This run uses the IHP SG13G2 PDK with a modified .lib file. The gates' delay, capacitance and power values were changed, so the results differ from those of the original IHP SG13G2. The other PDK files (.lef, .gds, wire RC) are unchanged.

===== config.mk =====
export PLATFORM = ihp-sg13g2
export DESIGN_NAME = memif_cmd_issue_fifo
export DESIGN_NICKNAME = d
export VERILOG_FILES = /design/src/rtl/memif_cmd_issue_fifo.sv
export SDC_FILE = /design/constraint.sdc
export NUM_CORES = 1
export LEC_CHECK = 0
export BUFFER_PORTS_ARGS = -buffer_cell sg13g2_buf_1
export CORE_ASPECT_RATIO = 1.75
export CORE_MARGIN = 17
export CORE_UTILIZATION = 35
export CTS_CLUSTER_DIAMETER = 60
export DETAILED_ROUTE_END_ITERATION = 7
export LIB_FILES = /design/modified/sg13g2_stdcell_typ_1p20V_25C.lib
export SETUP_SLACK_MARGIN = 0.05
export SKIP_LAST_GASP = 1
export SLEW_MARGIN = 20
export SYNTH_ARGS = -nofsm -noshare
export SYNTH_HDL_FRONTEND = slang
export SYNTH_SLANG_ARGS = --single-unit
export TNS_END_PERCENT = 50

===== constraint.sdc =====
create_clock -name gclk -period 2.2 [get_ports gclk]
set_input_delay 0 -clock gclk [delete_from_list [all_inputs] [get_ports gclk]]
set_output_delay 0 -clock gclk [all_outputs]
set_load 0.005 [all_outputs]

===== src/rtl/memif_cmd_issue_fifo.sv =====
// Per-thread memory command queue: a LUTRAM FIFO with a parity bit per entry that issues to the controller under credit flow control, at most one pop every two cycles.
// Optional MEMIF_PARITY_CHK_EN: checks parity at pop and drops corrupted entries, raising parity_err and leaving the credit untouched.
module memif_cmd_issue_fifo #(
    parameter int TIDW      = 6,
    parameter int IDXW      = 7,
    parameter int CREDITW   = 3,
    parameter int MAXCREDIT = 4
) (
    input  logic               gclk,
    input  logic               rst,
    input  logic               in_valid,
    input  logic [TIDW-1:0]    in_tid,
    input  logic [1:0]         in_cmd,
    input  logic [IDXW-1:0]    in_ret_index,
    input  logic [CREDITW-1:0] cmd_re,
    output logic               cmdfifo_empty,
    output logic               out_valid,
    output logic [TIDW-1:0]    out_tid,
    output logic [1:0]         out_cmd,
    output logic [IDXW-1:0]    out_ret_index,
    output logic               out_parity,
    output logic [CREDITW-1:0] ccnt,
    output logic               overflow_err,
    output logic               credit_err,
    output logic               parity_err
);
    localparam int DEPTH = 1 << TIDW;
    localparam int EW    = TIDW + 2 + IDXW + 1;
    localparam logic [TIDW:0]    FULL_CNT = {1'b1, {TIDW{1'b0}}};
    localparam logic [CREDITW:0] MAXC     = (CREDITW+1)'(MAXCREDIT);

    logic [EW-1:0]      r_mem [DEPTH];
    logic [TIDW-1:0]    r_head, r_tail;
    logic [TIDW:0]      r_count;
    logic               r_phase;
    logic [CREDITW-1:0] r_ccnt;
    logic               r_out_valid, r_out_parity;
    logic [TIDW-1:0]    r_out_tid;
    logic [1:0]         r_out_cmd;
    logic [IDXW-1:0]    r_out_idx;
    logic               r_overflow_err, r_credit_err;

    logic               w_full, w_empty, w_wr, w_pop, w_issue, w_par_ok, w_in_par;
    logic [EW-1:0]      w_head_ent;
    logic [CREDITW:0]   w_ccnt_sum;

    assign w_full     = (r_count == FULL_CNT);
    assign w_empty    = (r_count == '0);
    assign w_wr       = in_valid & ~w_full;
    assign w_in_par   = ^{in_tid, in_cmd, in_ret_index};
    assign w_head_ent = r_mem[r_head];
    // The count is registered, so a fresh entry cannot bypass into the same-cycle pop.
    assign w_pop      = ~r_phase & ~w_empty & (r_ccnt != '0);

`ifdef MEMIF_PARITY_CHK_EN
    logic r_parity_err;
    assign w_par_ok   = ~(^w_head_ent);
    assign parity_err = r_parity_err;
`else
    assign w_par_ok   = 1'b1;
    assign parity_err = 1'b0;
`endif

    // A dropped (corrupted) entry still advances head but neither issues nor spends a credit.
    assign w_issue    = w_pop & w_par_ok;
    assign w_ccnt_sum = {1'b0, r_ccnt} - {{CREDITW{1'b0}}, w_issue} + {1'b0, cmd_re};

    always_ff @(posedge gclk) begin
        if (w_wr && !rst) begin
            r_mem[r_tail] <= {in_tid, in_cmd, in_ret_index, w_in_par};
        end
    end

    always_ff @(posedge gclk) begin
        if (rst) begin
            r_head         <= '0;
            r_tail         <= '0;
            r_count        <= '0;
            r_phase        <= 1'b0;
            r_ccnt         <= MAXC[CREDITW-1:0];
            r_overflow_err <= 1'b0;
            r_credit_err   <= 1'b0;
        end else begin
            r_phase <= ~r_phase;
            if (w_wr) begin
                r_tail <= r_tail + 1'b1;
            end
            if (w_pop) begin
                r_head <= r_head + 1'b1;
            end
            case ({w_wr, w_pop})
                2'b10:   r_count <= r_count + 1'b1;
                2'b01:   r_count <= r_count - 1'b1;
                default: r_count <= r_count;
            endcase
            if (in_valid && w_full) begin
                r_overflow_err <= 1'b1;
            end
            if (w_ccnt_sum > MAXC) begin
                r_ccnt       <= MAXC[CREDITW-1:0];
                r_credit_err <= 1'b1;
            end else begin
                r_ccnt <= w_ccnt_sum[CREDITW-1:0];
            end
        end
    end

    always_ff @(posedge gclk) begin
        if (rst) begin
            r_out_valid  <= 1'b0;
            r_out_tid    <= '0;
            r_out_cmd    <= '0;
            r_out_idx    <= '0;
            r_out_parity <= 1'b0;
        end else begin
            r_out_valid <= w_issue;
            if (w_issue) begin
                {r_out_tid, r_out_cmd, r_out_idx, r_out_parity} <= w_head_ent;
            end
        end
    end

`ifdef MEMIF_PARITY_CHK_EN
    always_ff @(posedge gclk) begin
        if (rst) begin
            r_parity_err <= 1'b0;
        end else begin
            r_parity_err <= w_pop & ~w_par_ok;
        end
    end
`endif

    assign cmdfifo_empty = w_empty;
    assign out_valid     = r_out_valid;
    assign out_tid       = r_out_tid;
    assign out_cmd       = r_out_cmd;
    assign out_ret_index = r_out_idx;
    assign out_parity    = r_out_parity;
    assign ccnt          = r_ccnt;
    assign overflow_err  = r_overflow_err;
    assign credit_err    = r_credit_err;
endmodule


===== ihp-sg13g2_excerpts/config.mk =====
# Some lines of ihp-sg13g2/config.mk
# A value set with ?= is a default, which the design's own settings replace.
export DONT_USE_CELLS += \
sg13g2_lgcp_1 \
sg13g2_sighold \
sg13g2_slgcp_1 \
sg13g2_dfrbp_2
export IO_PLACER_V ?= Metal2
export IO_PLACER_H ?= Metal3
export MIN_ROUTING_LAYER    ?= Metal2
export MAX_ROUTING_LAYER    ?= Metal5

===== ihp-sg13g2_excerpts/tech.lef =====
# Some lines of ihp-sg13g2/lef/sg13g2_tech.lef
LAYER Metal2
  TYPE ROUTING ;
  DIRECTION VERTICAL ;
  PITCH 0.48 ;
  WIDTH 0.20 ;
END Metal2
LAYER Metal3
  TYPE ROUTING ;
  DIRECTION HORIZONTAL ;
  PITCH 0.42 ;
  WIDTH 0.20 ;
END Metal3
LAYER Metal4
  TYPE ROUTING ;
  DIRECTION VERTICAL ;
  PITCH 0.48 ;
  WIDTH 0.20 ;
END Metal4
LAYER Metal5
  TYPE ROUTING ;
  DIRECTION HORIZONTAL ;
  PITCH 0.42 ;
  WIDTH 0.20 ;
END Metal5
# Some lines of ihp-sg13g2/lef/sg13g2_stdcell.lef
SITE CoreSite
  CLASS CORE ;
  SIZE 0.48 BY 3.78 ;
END CoreSite

===== ihp-sg13g2_excerpts/setRC.tcl =====
# Some lines of ihp-sg13g2/setRC.tcl
# kohm/um and pF/um, for estimates until the routed wires are extracted.
set_layer_rc -layer Metal2 -resistance 2.53519E-03 -capacitance 1.69121E-04
set_layer_rc -layer Metal3 -resistance 1.54329E-03 -capacitance 1.82832E-04
set_layer_rc -layer Metal4 -resistance 6.31424E-04 -capacitance 1.66454E-04
set_layer_rc -layer Metal5 -resistance 6.84051E-04 -capacitance 8.57431E-05
set_wire_rc -signal -resistance 2.07259E-03 -capacitance 1.73072E-04
set_wire_rc -clock -resistance 2.48603E-03 -capacitance 1.44812E-04

===== ihp-sg13g2_excerpts/modified/cells.lib =====
/* modified .lib: these are not the original PDK's values */
/* Excerpt of the modified library that the flow read. It holds, for a selection of cell families,
   the type with the most instances after synthesis (run 1). It also covers part of the worst setup
   path after layout (run 1). Some of that path's arcs have their delay table, with only the index
   points near the path's slews and loads. Of an arc's conditions, only those that set its delay on
   the path are kept. The other tables are samples, cut to their first index points. Other cells,
   attributes and tables are omitted. */
/* /design/modified/sg13g2_stdcell_typ_1p20V_25C.lib (modified) */
library (sg13g2_stdcell_typ_1p20V_25C) {
  delay_model : table_lookup;
  capacitive_load_unit (1,pf);
  leakage_power_unit : "1pW";
  time_unit : "1ns";
  voltage_unit : "1V";
  nom_voltage : 1.2;
  power_lut_template (POWER_7x7ds1) {
    variable_1 : input_transition_time;
    variable_2 : total_output_net_capacitance;
  }
  lu_table_template (TIMING_DELAY_7x7ds1) {
    variable_1 : input_net_transition;
    variable_2 : total_output_net_capacitance;
  }
  power_lut_template (passive_POWER_7x1ds1) {
    variable_1 : input_transition_time;
  }
  cell (sg13g2_a21oi_1) {
    area : 9.072;
    pin (Y) {
      direction : "output";
      function : "!((A1*A2)+B1)";
      timing () {
        related_pin : "A2";
        timing_sense : negative_unate;
        timing_type : combinational;
        cell_fall (TIMING_DELAY_7x7ds1) {
          index_1 ("0.0966, 0.174, 0.3294");
          index_2 ("0.001, 0.0234");
          values ( \
            "0.0826787, 0.200165", \
            "0.10426, 0.237032", \
            "0.134276, 0.297833" \
          );
        }
      }
    }
    pin (A1) {
      direction : "input";
      capacitance : 0.00316462;
      rise_capacitance : 0.00313522;
      fall_capacitance : 0.00319402;
    }
    pin (A2) {
      direction : "input";
      capacitance : 0.00320196;
      rise_capacitance : 0.00325061;
      fall_capacitance : 0.00315332;
    }
    pin (B1) {
      direction : "input";
      capacitance : 0.0030222;
      rise_capacitance : 0.00309624;
      fall_capacitance : 0.00294818;
    }
  }
  cell (sg13g2_a22oi_1) {
    area : 10.8486;
    cell_leakage_power : 49.9914;
    pin (Y) {
      direction : "output";
      function : "!((A1*A2)+(B1*B2))";
    }
    pin (A1) {
      direction : "input";
      capacitance : 0.00325879;
      rise_capacitance : 0.0032346;
      fall_capacitance : 0.00328298;
    }
    pin (A2) {
      direction : "input";
      capacitance : 0.00325047;
      rise_capacitance : 0.00330441;
      fall_capacitance : 0.00319655;
    }
    pin (B1) {
      direction : "input";
      capacitance : 0.00318976;
      rise_capacitance : 0.0033338;
      fall_capacitance : 0.00304573;
    }
    pin (B2) {
      direction : "input";
      capacitance : 0.00316616;
      rise_capacitance : 0.00323273;
      fall_capacitance : 0.0030996;
    }
  }
  cell (sg13g2_and2_1) {
    area : 9.072;
    cell_leakage_power : 48.1635;
    pin (X) {
      direction : "output";
      function : "(A*B)";
      timing () {
        related_pin : "A";
        timing_sense : positive_unate;
        timing_type : combinational;
        cell_rise (TIMING_DELAY_7x7ds1) {
          index_1 ("0.0186, 0.0966");
          index_2 ("0.001, 0.0234");
          values ( \
            "0.0822089, 0.167502", \
            "0.122124, 0.208624" \
          );
        }
      }
    }
    pin (A) {
      direction : "input";
      capacitance : 0.0022883;
      rise_capacitance : 0.00228993;
      fall_capacitance : 0.00228667;
    }
    pin (B) {
      direction : "input";
      capacitance : 0.00228251;
      rise_capacitance : 0.00233055;
      fall_capacitance : 0.00223447;
    }
  }
  cell (sg13g2_buf_1) {
    area : 7.2576;
    cell_leakage_power : 57.3648;
    pin (X) {
      direction : "output";
      function : "A";
      internal_power () {
        related_pin : "A";
        rise_power (POWER_7x7ds1) {
          index_1 ("0.0186, 0.0966, 0.174");
          index_2 ("0.001, 0.0234");
          values ( \
            "0.00565728, 0.00606318", \
            "0.00538862, 0.00572132", \
            "0.00542623, 0.00567029" \
          );
        }
      }
    }
    pin (A) {
      direction : "input";
      capacitance : 0.00248973;
      rise_capacitance : 0.002522;
      fall_capacitance : 0.00245746;
    }
  }
  cell (sg13g2_buf_8) {
    area : 23.5872;
    pin (X) {
      direction : "output";
      function : "A";
      timing () {
        related_pin : "A";
        timing_sense : positive_unate;
        timing_type : combinational;
        cell_rise (TIMING_DELAY_7x7ds1) {
          index_1 ("0.0186, 0.0966, 0.174");
          index_2 ("0.001, 0.1872");
          values ( \
            "0.0608987, 0.140295", \
            "0.10211, 0.182788", \
            "0.128921, 0.211739" \
          );
        }
      }
    }
    pin (A) {
      direction : "input";
      capacitance : 0.00942236;
      rise_capacitance : 0.00957974;
      fall_capacitance : 0.00926499;
    }
  }
  cell (sg13g2_dfrbpq_1) {
    area : 48.9888;
    cell_leakage_power : 331.835;
    pin (Q) {
      direction : "output";
      function : "IQ";
      timing () {
        related_pin : "CLK";
        timing_sense : non_unate;
        timing_type : rising_edge;
        cell_rise (TIMING_DELAY_7x7ds1) {
          index_1 ("0.0186, 0.0966, 0.174");
          index_2 ("0.001, 0.0234");
          values ( \
            "0.218837, 0.310178", \
            "0.271436, 0.363583", \
            "0.307373, 0.39935" \
          );
        }
      }
    }
    pin (CLK) {
      direction : "input";
      capacitance : 0.00229883;
      rise_capacitance : 0.00246456;
      fall_capacitance : 0.00210549;
      internal_power () {
        rise_power (passive_POWER_7x1ds1) {
          index_1 ("0.0186, 0.0966");
          values ( \
            "0.0183377, 0.0176964" \
          );
        }
      }
    }
    pin (D) {
      direction : "input";
      capacitance : 0.00117828;
      rise_capacitance : 0.00116991;
      fall_capacitance : 0.00118667;
    }
    pin (RESET_B) {
      direction : "input";
      capacitance : 0.00422193;
      rise_capacitance : 0.00423017;
      fall_capacitance : 0.00421506;
    }
    ff (IQ,IQN) {
      clear : "RESET_B'";
      clocked_on : "CLK";
      next_state : "D";
    }
  }
  cell (sg13g2_inv_1) {
    area : 5.4432;
    cell_leakage_power : 39.692;
    pin (Y) {
      direction : "output";
      function : "!(A)";
      timing () {
        related_pin : "A";
        timing_sense : negative_unate;
        timing_type : combinational;
        cell_rise (TIMING_DELAY_7x7ds1) {
          index_1 ("0.0186, 0.0966");
          index_2 ("0.001, 0.0234, 0.039");
          values ( \
            "0.0259115, 0.10697, 0.161453", \
            "0.0501901, 0.160498, 0.217151" \
          );
        }
      }
    }
    pin (A) {
      direction : "input";
      capacitance : 0.00324022;
      rise_capacitance : 0.0032987;
      fall_capacitance : 0.00318175;
    }
  }
  cell (sg13g2_mux2_1) {
    area : 18.144;
    cell_leakage_power : 91.1454;
    pin (X) {
      direction : "output";
      function : "(!S*A0)+(S*A1)";
      timing () {
        related_pin : "S";
        timing_sense : negative_unate;
        timing_type : combinational;
        when : "(A0 * !A1)";
        cell_fall (TIMING_DELAY_7x7ds1) {
          index_1 ("0.0186, 0.0966");
          index_2 ("0.001, 0.0234");
          values ( \
            "0.152468, 0.225152", \
            "0.189191, 0.261797" \
          );
        }
      }
      internal_power () {
        related_pin : "S";
        rise_power (POWER_7x7ds1) {
          index_1 ("0.0186, 0.0966");
          index_2 ("0.001, 0.0234");
          values ( \
            "0.00971214, 0.0101194", \
            "0.00961441, 0.010001" \
          );
        }
      }
    }
    pin (A0) {
      direction : "input";
      capacitance : 0.00214102;
      rise_capacitance : 0.00217372;
      fall_capacitance : 0.00210832;
    }
    pin (A1) {
      direction : "input";
      capacitance : 0.00222115;
      rise_capacitance : 0.00225371;
      fall_capacitance : 0.00218859;
    }
    pin (S) {
      direction : "input";
      capacitance : 0.00388874;
      rise_capacitance : 0.00392437;
      fall_capacitance : 0.0038531;
    }
  }
  cell (sg13g2_mux4_1) {
    area : 38.1024;
    pin (X) {
      direction : "output";
      function : "(A0*(!S0*!S1))+(A1*(S0*!S1))+(A2*(!S0*S1))+(A3*(S0*S1))";
      timing () {
        related_pin : "A2";
        timing_sense : positive_unate;
        timing_type : combinational;
        cell_fall (TIMING_DELAY_7x7ds1) {
          index_1 ("0.0186, 0.0966");
          index_2 ("0.0234, 0.039, 0.0648");
          values ( \
            "0.276026, 0.31957, 0.386435", \
            "0.311178, 0.355208, 0.421585" \
          );
        }
      }
    }
    pin (A0) {
      direction : "input";
      capacitance : 0.00214245;
      rise_capacitance : 0.00217593;
      fall_capacitance : 0.00210897;
    }
    pin (A1) {
      direction : "input";
      capacitance : 0.002125;
      rise_capacitance : 0.00215642;
      fall_capacitance : 0.00209358;
    }
    pin (A2) {
      direction : "input";
      capacitance : 0.00214141;
      rise_capacitance : 0.00217356;
      fall_capacitance : 0.00210926;
    }
    pin (A3) {
      direction : "input";
      capacitance : 0.00218896;
      rise_capacitance : 0.00222021;
      fall_capacitance : 0.00215771;
    }
    pin (S0) {
      direction : "input";
      capacitance : 0.00635156;
      rise_capacitance : 0.00756961;
      fall_capacitance : 0.00513351;
    }
    pin (S1) {
      direction : "input";
      capacitance : 0.0038639;
      rise_capacitance : 0.00390644;
      fall_capacitance : 0.00382136;
    }
  }
  cell (sg13g2_nand2_1) {
    area : 7.2576;
    cell_leakage_power : 30.8733;
    pin (Y) {
      direction : "output";
      function : "!(A*B)";
    }
    pin (A) {
      direction : "input";
      capacitance : 0.00268391;
      rise_capacitance : 0.00272271;
      fall_capacitance : 0.00264512;
    }
    pin (B) {
      direction : "input";
      capacitance : 0.00276965;
      rise_capacitance : 0.00287931;
      fall_capacitance : 0.00265999;
    }
  }
  cell (sg13g2_nand3_1) {
    area : 9.072;
    pin (Y) {
      direction : "output";
      function : "!(A*B*C)";
      timing () {
        related_pin : "A";
        timing_sense : negative_unate;
        timing_type : combinational;
        cell_fall (TIMING_DELAY_7x7ds1) {
          index_1 ("0.174, 0.3294");
          index_2 ("0.039, 0.0648, 0.108");
          values ( \
            "0.361685, 0.522116, 0.789899", \
            "0.432769, 0.598893, 0.867432" \
          );
        }
      }
    }
    pin (A) {
      direction : "input";
      capacitance : 0.00267819;
      rise_capacitance : 0.00271164;
      fall_capacitance : 0.00264473;
    }
    pin (B) {
      direction : "input";
      capacitance : 0.00279883;
      rise_capacitance : 0.00289687;
      fall_capacitance : 0.00270079;
    }
    pin (C) {
      direction : "input";
      capacitance : 0.00277063;
      rise_capacitance : 0.00288323;
      fall_capacitance : 0.00265802;
    }
  }
  cell (sg13g2_nor2_1) {
    area : 7.2576;
    cell_leakage_power : 63.0219;
    pin (Y) {
      direction : "output";
      function : "!(A+B)";
      timing () {
        related_pin : "A";
        timing_sense : negative_unate;
        timing_type : combinational;
        cell_rise (TIMING_DELAY_7x7ds1) {
          index_1 ("0.0186, 0.0966");
          index_2 ("0.001, 0.0234, 0.039");
          values ( \
            "0.0360752, 0.148709, 0.225919", \
            "0.0564251, 0.175474, 0.252944" \
          );
        }
      }
    }
    pin (A) {
      direction : "input";
      capacitance : 0.00325353;
      rise_capacitance : 0.00322303;
      fall_capacitance : 0.00328402;
    }
    pin (B) {
      direction : "input";
      capacitance : 0.00312339;
      rise_capacitance : 0.00320226;
      fall_capacitance : 0.00304451;
    }
  }
  cell (sg13g2_o21ai_1) {
    area : 9.072;
    cell_leakage_power : 48.1232;
    pin (Y) {
      direction : "output";
      function : "!((A1+A2)*B1)";
      timing () {
        related_pin : "A1";
        timing_sense : negative_unate;
        timing_type : combinational;
        cell_rise (TIMING_DELAY_7x7ds1) {
          index_1 ("0.0186, 0.0966, 0.174");
          index_2 ("0.001, 0.0234");
          values ( \
            "0.0568153, 0.190083", \
            "0.0810461, 0.217627", \
            "0.0968014, 0.2412" \
          );
        }
      }
    }
    pin (A1) {
      direction : "input";
      capacitance : 0.00313554;
      rise_capacitance : 0.00322169;
      fall_capacitance : 0.0030494;
    }
    pin (A2) {
      direction : "input";
      capacitance : 0.00310676;
      rise_capacitance : 0.00328061;
      fall_capacitance : 0.0029329;
    }
    pin (B1) {
      direction : "input";
      capacitance : 0.00298496;
      rise_capacitance : 0.00306865;
      fall_capacitance : 0.00290127;
    }
  }
  cell (sg13g2_or4_1) {
    area : 14.5152;
    cell_leakage_power : 55.849;
    pin (X) {
      direction : "output";
      function : "(A+B+C+D)";
      timing () {
        related_pin : "A";
        timing_sense : positive_unate;
        timing_type : combinational;
        cell_rise (TIMING_DELAY_7x7ds1) {
          index_1 ("0.0186, 0.0966");
          index_2 ("0.001, 0.0234, 0.039");
          values ( \
            "0.0695765, 0.141307, 0.186817", \
            "0.113949, 0.185522, 0.231048" \
          );
        }
      }
    }
    pin (A) {
      direction : "input";
      capacitance : 0.00209616;
      rise_capacitance : 0.00210683;
      fall_capacitance : 0.00208549;
    }
    pin (B) {
      direction : "input";
      capacitance : 0.00202269;
      rise_capacitance : 0.00205112;
      fall_capacitance : 0.00199427;
    }
    pin (C) {
      direction : "input";
      capacitance : 0.00199616;
      rise_capacitance : 0.00203745;
      fall_capacitance : 0.00195487;
    }
    pin (D) {
      direction : "input";
      capacitance : 0.00192965;
      rise_capacitance : 0.00201412;
      fall_capacitance : 0.00184519;
    }
  }
  cell (sg13g2_tiehi) {
    area : 7.2576;
    cell_leakage_power : 29.6137;
    pin (L_HI) {
      direction : "output";
      function : "1";
    }
  }
  cell (sg13g2_xnor2_1) {
    area : 14.5152;
    cell_leakage_power : 79.8545;
    pin (Y) {
      direction : "output";
      function : "!(A^B)";
      timing () {
        related_pin : "A";
        timing_sense : non_unate;
        timing_type : combinational;
        cell_rise (TIMING_DELAY_7x7ds1) {
          index_1 ("0.0186, 0.0966, 0.174");
          index_2 ("0.001, 0.0234, 0.039");
          values ( \
            "0.0788743, 0.270302, 0.400703", \
            "0.11881, 0.316945, 0.447875", \
            "0.143618, 0.357232, 0.489292" \
          );
        }
      }
    }
    pin (A) {
      direction : "input";
      capacitance : 0.00517205;
      rise_capacitance : 0.00520258;
      fall_capacitance : 0.00514151;
    }
    pin (B) {
      direction : "input";
      capacitance : 0.00468125;
      rise_capacitance : 0.00470084;
      fall_capacitance : 0.00466165;
    }
  }
}

The following results are with the modified .lib, not the original.
# The excerpt's cells in the synthesized netlist (run 1)

Instances and area:

| cell type        | number | area of all instances (sq um) |
|---|---|---|
| mux2_1           | 1161   | 21065.2 |
| dfrbpq_1         | 1066   | 52222.1 |
| mux4_1           | 198    | 7544.3 |
| buf_1            | 143    | 1037.8 |
| nor2_1           | 142    | 1030.6 |
| nand2_1          | 121    | 878.2 |
| buf_8            | 112    | 2641.8 |
| o21ai_1          | 98     | 889.1 |
| and2_1           | 46     | 417.3 |
| nand3_1          | 42     | 381.0 |
| a22oi_1          | 34     | 368.9 |
| xnor2_1          | 28     | 406.4 |
| a21oi_1          | 20     | 181.4 |
| inv_1            | 13     | 70.8 |
| or4_1            | 11     | 159.7 |
| tiehi            | 1      | 7.3 |
| other types (24) | 350    | 4592.2 |
| total            | 3586   | 93893.9 |

# Slew, load and delay along the final worst setup path (run 1)

Loads are pin plus wire capacitance. Wire resistance can move a delay away from a plain table lookup.

Path type: flip-flop to flip-flop
Clock arrival at the launching flip-flop: 0.4697 ns

Arcs:

| cell type | arc      | transitions  | wire delay to the input (ns) | input slew (ns) | fanout | load (pF) | arc delay (ns) | arrival at the output (ns) |
|---|---|---|---|---|---|---|---|---|
| dfrbpq_1  | CLK to Q | rise to rise | 0.0000                       | 0.0266          | 2      | 0.0170    | 0.2895         | 0.7592 |
| buf_8     | A to X   | rise to rise | 0.0002                       | 0.1077          | 5      | 0.0673    | 0.1336         | 0.8929 |
| buf_8     | A to X   | rise to rise | 0.0035                       | 0.0528          | 8      | 0.0719    | 0.1077         | 1.0041 |
| mux2_1    | S to X   | rise to fall | 0.0035                       | 0.0533          | 1      | 0.0060    | 0.1848         | 1.1925 |
| mux4_1    | A2 to X  | fall to fall | 0.0001                       | 0.0468          | 1      | 0.0271    | 0.2986         | 1.4912 |
| a22oi_1   | A2 to Y  | fall to rise | 0.0010                       | 0.1197          | 1      | 0.0142    | 0.2027         | 1.6948 |
| nand3_1   | A to Y   | rise to fall | 0.0004                       | 0.1753          | 1      | 0.0394    | 0.3634         | 2.0586 |
| a221oi_1  | C1 to Y  | fall to rise | 0.0026                       | 0.3562          | 1      | 0.0071    | 0.2292         | 2.2904 |
| a21oi_1   | A2 to Y  | rise to fall | 0.0001                       | 0.1872          | 1      | 0.0035    | 0.1219         | 2.4124 |

Arrival time: 2.4124 ns
Required time: 2.4749 ns
Path slack: 0.0625 ns

The following results are with the modified .lib, not the original.
==> results.md, run 1 <==
- Routed Antenna Nets: 0
- Row count: 180
- Post-DP HPWL: 161,000 um
- WL Metal2: 121,000 um
- Count of final hold-check violations: 0
- CP Launch Type: register
- Taps Inserted: 0
- Synth Cell Area: 93,900 sq um
- Drt pass-1 iters: 5
- Tcrit/Tclk final: 97.2%
- Failing checks: fanout limit
- Iter 0 DRT Violations: 2,358
- IO Port Bufs: 43
- Clock skew: 0.0273 ns
- Root Driver: buf_16
- Wire per inst: 40.3 um
- PwrDens: 640 nW/um^2
- Post-synthesis sequential area ratio: 55.6%
- Fin Setup TNS: 0 ns
- CP Launch Point: r_head[2]
- DRC Markers: 0
- Initial antenna violation count: 5
- CTS tree: built
- Fin area: 112,000 sq um
- Flops & latches, synth: 1,066
- Hold Slack: 0.0615 ns
- Setup-failing EPs final: 0
- Static Leak: 5350 nW
- GR Util All Layers: 8.59%
- Vias in the first global route: 33,400
- Starting Density: 35.3%
- FILL cells: 15,200
- CTS clk-pin slew, worst paths: 0.03 ns
- Slew at the pin closest to its max-slew limit: 0.501 ns
- Final nets: 5,141
- Worst VDD drop: 24.3 mV
- Clock buffer depth: 4
- Area Overhead vs Synth: 18.9%
- CP required: 2.47 ns
- RSZ-0062 raised after global routing: yes
- Slew HR: 80.0%
- Vias per cell: 6.34
- Syn Inst Count: 3,586
- Hold crit path type: in -> reg
- Metal3 Routed Length: 78,200 um
- Vias: 32,600
- Die Wd: 426 um
- Worst Setup Path Type: reg -> reg
- Global route overflow: 0
- Max-fanout violation count: 2
- Cell Area, Placed: 102,000 sq um
- Setup ws final: 0.0625 ns
- Max-cap violations: 0
- Pre-CTS setup slack: -0.278 ns
- H-tree depth: 5
- GP Congestion: 0.479
- Die extent in y: 719 um
- Largest net degree at the start of global routing: 17
- Routed WL: 207,000 um
- Hold path startpoint: in_tid[2]
- Crit path cell chain: buf_8 > buf_8 > mux2_1 > mux4_1 > a22oi_1 > nand3_1 > a221oi_1 > a21oi_1
- Slew Limit Fails: 0
- Metal4 WL post-DR: 7770 um
- Non-Filler Instances: 5,133
- IO Pins: 45
- Library cells used by synthesis: 40
- Core ar.: 266,000 sq um
- Share of layout cells above drive strength 1: 9.71%
- Worst-Skew Late Latency: 0.49 ns
- Status: finished, violations left
- Fmax: 468 MHz
- Top_reg_cell synth: dfrbpq_1
- FF-to-FF Start: r_head[2]
- Min Tclk post-route: 2.14 ns
- Slowest cell on crit path: nand3_1
- Mean Syn Cell Area: 26.2 sq um
- Critical path peak fanout: 8
- Ys Warns: 1
- Die ar.: 306,000 sq um
- Sink Count: 1,066
- Crit end category: register
- Placed Cells: 4,909
- First-pass GRT wire length: 292,000 um
- Arrival time at the worst endpoint: 2.41 ns
- Crit-path max cell delay: 0.36 ns
- Most numerous cell on the critical path: buf_8
- TritonCTS buffer count: 184
critical path, delay by kind of cell, from the launching register on:
family,cells,cell delay [ns]
simple gates,1,0.36
mux,2,0.48
buf+inv,2,0.24
compound gates,3,0.55
flops,1,0.29
routing by layer:
metal	share of wire [%]	vias up	track usage, %
Metal2	58	15700	23.8
Metal4	3.8	17	0.249
Metal5	0.032	-	0
Metal1	-	16000	-
Metal3	38	828	11.6
state kept, by name, indices dropped and copies added (netlist names), 2 cells and up:
| name | cells |
|---|---|
| out_tid | 6 |
| ccnt | 3 |
| r_count | 7 |
| out_ret_index | 7 |
| r_head | 6 |
| r_tail | 6 |
| out_cmd | 2 |
| r_mem | 1024 |
cells in the mapped netlist, types with 3 or more instances:
library cell  instances  area share [%]
buf_2                52            0.50
nor2_1              142             1.1
mux2_1             1161              22
dfrbpq_1           1066              56
buf_16               19            0.92
or3_1                 3           0.041
inv_1                13           0.075
nand2b_1             43            0.42
xor2_1                9            0.14
or4_1                11            0.17
a21oi_1              20            0.19
and3_1                5           0.068
mux4_1              198             8.0
nand4_1              25            0.29
nand2_1             121            0.94
buf_1               143             1.1
buf_4                84             1.3
or2_1                 7           0.068
and2_1               46            0.44
buf_8               112             2.8
nand3_1              42            0.41
xnor2_1              28            0.43
a221oi_1              3           0.046
nor3_1               24            0.23
nor4_1               36            0.42
o21ai_1              98            0.95
a22oi_1              34            0.39
nor2b_1              26            0.25
final timing paths:
check	endpoint	slack [ns]	cells after the start
worst max-delay path	out_cmd[0]	0.06	8
worst min-delay path	r_mem[21][12]	0.06	2
worst max register to register	out_cmd[0]	0.06	8
worst min register to register	r_mem[5][0]	0.36	2
logic make-up after synthesis:
logic type      count (synthesis)  share of synthesized area (%)
compound gates                156                           1.59
xor+xnor                       37                          0.572
buf+inv                       428                           6.78
flops                        1066                           55.6
mux                          1359                           30.5
other cells                     2                         0.0155
simple gates                  538                           4.95
layout make-up:
cell class	count	area, sq um	share of cell area (%)
Sequential cell	1066	52200	46.8
Multi-Input combinational cell	2090	35400	31.7
Clock buffer	194	8690	7.79
Tie cell	1067	7740	6.94
Timing Repair Buffer	693	7370	6.60
Inverter	18	138	0.124
Clock inverter	2	21.8	0.0195
Antenna cell	3	16.3	0.0146
metrics by stage:
stage          total power, mW  utilization, %
2_1_floorplan             50.9               -
3_3_place_gp              53.0            38.4
3_5_place_dp              53.0            38.4
4_1_cts                   71.5            41.8
5_1_grt                   72.8            41.9
6_report                  71.5            41.9
layout by cell type (no fill, tap or decap), drive strengths merged:
| master | Yosys | final |
|---|---|---|
| mux2 | 1161 | 1161 |
| tiehi | 1 | 1066 |
| dfrbpq | 1066 | 1066 |
| buf | 410 | 866 |
| mux4 | 198 | 198 |
| nor2 | 143 | 143 |
| nand2 | 121 | 121 |
| o21ai | 98 | 98 |
| and2 | 46 | 46 |
| nand2b | 43 | 43 |
| nand3 | 42 | 42 |
| nor4 | 38 | 38 |
| a22oi | 34 | 34 |
| xnor2 | 28 | 28 |
| nor2b | 26 | 26 |
| nand4 | 25 | 25 |
| nor3 | 25 | 25 |
| dlygate4sd3 | 0 | 21 |
| a21oi | 20 | 20 |
| inv | 18 | 20 |
| or4 | 11 | 11 |
| xor2 | 9 | 9 |
| or2 | 7 | 7 |
| and3 | 6 | 6 |
| or3 | 4 | 4 |
| antennanp | 0 | 3 |
| a221oi | 3 | 3 |
| nand3b | 1 | 1 |
| a21o | 1 | 1 |
| tielo | 1 | 1 |
power by group:
group / switching (mW) / internal, mW
registers: 0.307 / 45.1
logic: 3.29 / 4.08
clock network: 6.15 / 12.5
what timing repair did:
action | in CTS | in global routing
cloned | 0 | 0
setup buffers | 0 | 6
pin swaps | 5 | 18
endpoints found under the hold margin | 59 | 0
setup endpoints to repair | 34 | 280
resized for setup | 19 | 39
hold buffers | 21 | 0
Note: power is estimated with default switching activity, not from simulation.
==> run 2: changes to the inputs <==
==> constraint.sdc (replaced) <==
create_clock -name gclk -period 2.2 [get_ports gclk]
set_input_delay 0.44 -clock gclk [delete_from_list [all_inputs] [get_ports gclk]]
set_output_delay 0.44 -clock gclk [all_outputs]
set_load 0.005 [all_outputs]
The following results are with the modified .lib, not the original.
==> results.md, run 2 (synthesized netlist as in run 1, its figures left out) <==
- TritonCTS buffer count: 184
- Post-DP HPWL: 160,000 um
- Row count: 180
- Setup-failing EPs final: 0
- Non-Filler Instances: 5,152
- FF-to-FF Start: r_head[0]
- Failing checks: fanout limit
- FILL cells: 15,200
- Taps Inserted: 0
- Hold crit path type: in -> reg
- Core ar.: 266,000 sq um
- Vias in the first global route: 33,600
- CP top delay family: buffers and inverters
- CTS tree: built
- Metal3 Routed Length: 78,200 um
- Largest net degree at the start of global routing: 17
- Pre-CTS setup slack: -0.573 ns
- R2R cell count: 8
- H-tree depth: 5
- Worst Setup Path Type: reg -> reg
- Fin area: 112,000 sq um
- Int Pwr: 62.0 mW
- Starting Density: 35.3%
- Clock buffer depth: 4
- RSZ-0062 raised after global routing: yes
- Wire per inst: 39.7 um
- Share of layout cells above drive strength 1: 10.1%
- Min Tclk post-route: 2.06 ns
- Largest reg by FF count: r_mem
- Commonest cells after routing, fill and taps aside: mux2_1 (1,159), tiehi (1,066), dfrbpq_1 (1,065)
- CTS Hold Bufs: 0
- Global route overflow: 0
- Crit-path max cell delay: 0.33 ns
- CP Launch Type: register
- R2R Setup Slk: 0.14 ns
- Drt pass-1 iters: 5
- Max-fanout violation count: 1
- Routed WL: 205,000 um
- Commonest non-fill, non-tap cell in the layout: mux2_1
- Hold path depth: 3
- Initial antenna violation count: 7
- Post-Route Utilization: 42.1%
- CTS clk-pin slew, worst paths: 0.03 ns
- Crit end category: register
- Max-cap violations: 0
- Worst VDD drop: 9.28 mV
- CP required: 2.47 ns
- WL Metal2: 119,000 um
- Status: finished, violations left
- Count of final hold-check violations: 0
- Part of the total power dissipated in the clock network: 26.0%
- Critical path peak fanout: 5
- Tcrit/Tclk final: 93.5%
- Slew Limit Fails: 0
- Setup ws final: 0.144 ns
- Hold EP: ccnt[0]
- Final nets: 5,162
- Slew HR: 77.6%
- Iter 0 DRT Violations: 1,950
- Share of power burned in registers: 63.4%
- Slew at the pin closest to its max-slew limit: 0.561 ns
- Register area: 52,200 sq um
- Cell Area, Placed: 103,000 sq um
- Clock skew: 0.0300 ns
- Vias: 32,100
- Max reg flops: 1,024
- Fmax: 486 MHz
- Crit path cell chain: buf_1 > buf_1 > mux4_1 > nor3_1 > nor4_1 > buf_2 > nand4_1 > o21ai_1
- Area Overhead vs Synth: 19.3%
- Metal4 WL post-DR: 7330 um
- Vias per cell: 6.22
- Die ar.: 306,000 sq um
- Arrival time at the worst endpoint: 2.33 ns
- GR Util All Layers: 8.53%
- Slowest cell on crit path: nand4_1
- GP Congestion: 0.498
- DRC Markers: 0
- Worst-Skew Late Latency: 0.49 ns
- CP bufs+invs: 3
- Most numerous cell on the critical path: buf_1
- Combinational power share: 10.6%
- Switching Power: 9.74 mW
- PwrDens: 640 nW/um^2
- Sink Count: 1,066
- IO Pins: 45
- Placed Cells: 4,951
- Static Leak: 5340 nW
- Multi-input gate area: 35,400 sq um
- Hold path startpoint: cmd_re[0]
- Die extent in y: 719 um
- First-pass GRT wire length: 290,000 um
- Die Wd: 426 um
- R2r endpoint: out_tid[3]
- Routed Antenna Nets: 0
- Sw frac: 13.6%
- Root Driver: buf_16
- IO Port Bufs: 43
run 2: changes by cell type in the layout (fill, tap and decap cells not counted), sizes merged:
| cell | delta |
|---|---|
| buf | +42 |
| dlygate4sd3 | -21 |
| antennanp | -2 |
run 2: worst max-delay path by stage:
| stage | startpoint | end | cells past startpoint |
|---|---|---|---|
| after floorplan | in_tid[5] | r_mem[21][0] | 8 |
| after global placement | in_ret_index[2] | r_mem[2][0] | 10 |
| after detailed placement | in_ret_index[2] | r_mem[51][0] | 10 |
| after CTS | r_head[0] | out_ret_index[0] | 10 |
| after global routing | r_head[0] | out_cmd[0] | 10 |
| final | r_head[0] | out_tid[3] | 8 |
run 2: worst min-delay path: stages:
cell	delay (ns)
buf_1	0.12
xnor2_1	0.14
nor2_1	0.03
run 2: area by class of cell:
type	count	area share, %
clock buffers	194	7.77
flip-flops and latches	1066	46.6
multi-input cells	2090	31.6
diodes	1	0.00486
tie cells	1067	6.91
inverters	18	0.133
clock inverters	2	0.0162
repair buffers	714	6.98
run 2: repair_timing:
| action | 4_1_cts | 5_1_grt |
|---|---|---|
| gates resized for setup | 25 | 36 |
| endpoints found under the setup margin | 130 | 91 |
| setup buffers | 5 | 1 |
| pin swaps | 4 | 11 |
| gates cloned | 0 | 0 |
run 2: per-layer routing:
layer	vias to the layer above	share of wire (%)	GRT usage (%)
Metal1	16100	-	-
Metal2	15300	58	23.2
Metal3	711	38	11.7
Metal4	4	3.6	0.394
Metal5	-	0.0088	0
run 2: stage by stage:
| stage | power [mW] | setup TNS [ns] | hold WS, ns |
|---|---|---|---|
| after floorplan | 50.9 | 0 | 0.333 |
| after global placement | 53.1 | -34.57 | 0.346 |
| after detailed placement | 53.2 | -34.12 | 0.352 |
| after CTS | 71.7 | -0.00211 | 0.129 |
| after global routing | 73.0 | -0.160 | 0.128 |
| final | 71.7 | 0 | 0.287 |
run 2: power groups by stage:
stage               Combinational, mW  Sequential [mW]  Clock (mW)
global placement                 7.29             45.8           0
floorplan                        5.23             45.7           0
finish                           7.62             45.5        18.6
global route                     8.10             45.5        19.4
CTS                              7.54             45.5        18.7
detailed placement               7.32             45.8           0
==> run 3: changes to the inputs <==
BUFFER_PORTS_ARGS = default   (was -buffer_cell sg13g2_buf_1)
DONT_BUFFER_PORTS = 1   (was default)
The following results are with the modified .lib, not the original.
==> results.md, run 3 (synthesized netlist as in run 1, its figures left out) <==
- Status: finished, violations left
- Vias in the first global route: 32,900
- Routed Antenna Nets: 0
- Hold crit path type: in -> reg
- Int Pwr: 61.6 mW
- Die ar.: 306,000 sq um
- Vias per cell: 6.36
- Crit end category: register
- Core ar.: 266,000 sq um
- Row count: 180
- Clock skew: 0.0277 ns
- Wire per inst: 40.7 um
- Die Wd: 426 um
- CTS tree: built
- GP Congestion: 0.470
- Min Tclk post-route: 2.07 ns
- GR Util All Layers: 8.30%
- Taps Inserted: 0
- Failing checks: fanout limit
- First-pass GRT wire length: 283,000 um
- Die extent in y: 719 um
- Max-fanout violation count: 2
- Routed WL: 200,000 um
- PwrDens: 647 nW/um^2
- Hold Slack: 0.0661 ns
- H-tree depth: 5
- Fmax: 482 MHz
- Slew HR: 79.7%
- Area Overhead vs Synth: 17.0%
- CTS clk-pin slew, worst paths: 0.03 ns
- Drt pass-1 iters: 5
- Iter 0 DRT Violations: 1,946
- Max-cap violations: 0
- Starting Density: 35.3%
- Share of power burned in registers: 64.0%
- CP Launch Type: register
- IO Port Bufs: 0
- Critical path peak fanout: 8
- Vias: 31,300
- Tcrit/Tclk final: 94.3%
- Power Total: 71.1 mW
- Setup-failing EPs final: 0
- Worst VDD drop: 10.7 mV
- Global route overflow: 0
- TritonCTS buffer count: 183
- Slew at the pin closest to its max-slew limit: 0.508 ns
- IO Pins: 45
- Sink Count: 1,066
- Post-DP HPWL: 146,000 um
- Arrival time at the worst endpoint: 2.36 ns
- Largest reg by FF count: r_mem
- Share of layout cells above drive strength 1: 9.73%
- Max reg flops: 1,024
- GR peak layer: Metal2
- Metal2 GRT Util: 22.3%
- Root Driver: buf_16
- Worst-Skew Late Latency: 0.49 ns
- Worst Setup Path Type: reg -> reg
- Sw frac: 13.4%
- CP required: 2.49 ns
- Static Leak: 5390 nW
- Part of the total power dissipated in the clock network: 25.9%
- RSZ-0062 raised after global routing: yes
- Switching Power: 9.49 mW
- Commonest non-fill, non-tap cell in the layout: mux2_1
- Largest net degree at the start of global routing: 66
- Count of final hold-check violations: 0
- Initial antenna violation count: 0
- Commonest cells after routing, fill and taps aside: mux2_1 (1,160), tiehi (1,066), dfrbpq_1 (1,063)
- GR Util Metal4: 0.487%
- DRC Markers: 0
- Combinational power share: 10.0%
- Clock buffer depth: 4
- Metal3 Usage GRT: 11.6%
- Slew Limit Fails: 0
- Final nets: 4,930
run 3: power groups by stage:
stage	registers (mW)	logic, mW	clock network [mW]
after floorplan	45.7	5.23	0
after global placement	45.9	6.87	0
after detailed placement	45.9	6.92	0
after CTS	45.6	6.94	18.5
after global routing	45.6	7.52	19.2
final	45.5	7.11	18.4
run 3: what timing repair did:
item,CTS,global route
resized for setup,4,65
hold endpoints to repair,10,36
endpoints found under the setup margin,19,283
setup buffers,0,3
pin swaps,2,11
hold buffers,3,8
run 3: worst max-delay path: stages (launching register included):
cell	delay, ns
dfrbpq_2	0.28
buf_8	0.12
buf_8	0.11
buf_2	0.14
mux2_1	0.20
mux4_1	0.30
and2_2	0.22
or4_1	0.31
a22oi_1	0.14
o21ai_1	0.06
run 3: area by class of cell:
class | instances | area [sq um]
Fill cell | 15300 | 156000
Sequential cell | 1066 | 52200
Multi-Input combinational cell | 2090 | 35400
Clock buffer | 190 | 8580
Inverter | 18 | 132
Clock inverter | 1 | 10.9
Tie cell | 1067 | 7740
Antenna cell | 1 | 5.44
Timing Repair Buffer | 483 | 5810
run 3: worst paths after layout:
check / startpoint / slack, ns / depth (start not counted) / endpoint
max reg2reg: r_head[1] / 0.13 / 9 / out_ret_index[5]
max: r_head[1] / 0.13 / 9 / out_ret_index[5]
min reg2reg: r_mem[25][0] / 0.36 / 2 / r_mem[25][0]
min: rst / 0.07 / 1 / r_tail[1]
run 3: stage by stage:
stage / area, sq um / worst slack, ns / setup TNS [ns] / cells / util (%)
after CTS: 109000 / 0.0213 / 0 / 4903 / 41.1
after global placement: 101000 / -0.214 / -9.57 / 4709 / 37.9
final: 110000 / 0.126 / 0 / 4916 / 41.3
after global routing: 110000 / -0.00135 / -0.00135 / 4915 / 41.3
after detailed placement: 101000 / -0.121 / -3.55 / 4709 / 37.9
after floorplan: 102000 / 0.516 / 0 / 4651 / -
run 3: layer usage:
| metal | vias to the layer above | wire [um] |
|---|---|---|
| Metal5 | - | 4 |
| Metal4 | 4 | 7940 |
| Metal3 | 672 | 78000 |
| Metal2 | 15000 | 114000 |
| Metal1 | 15600 | - |
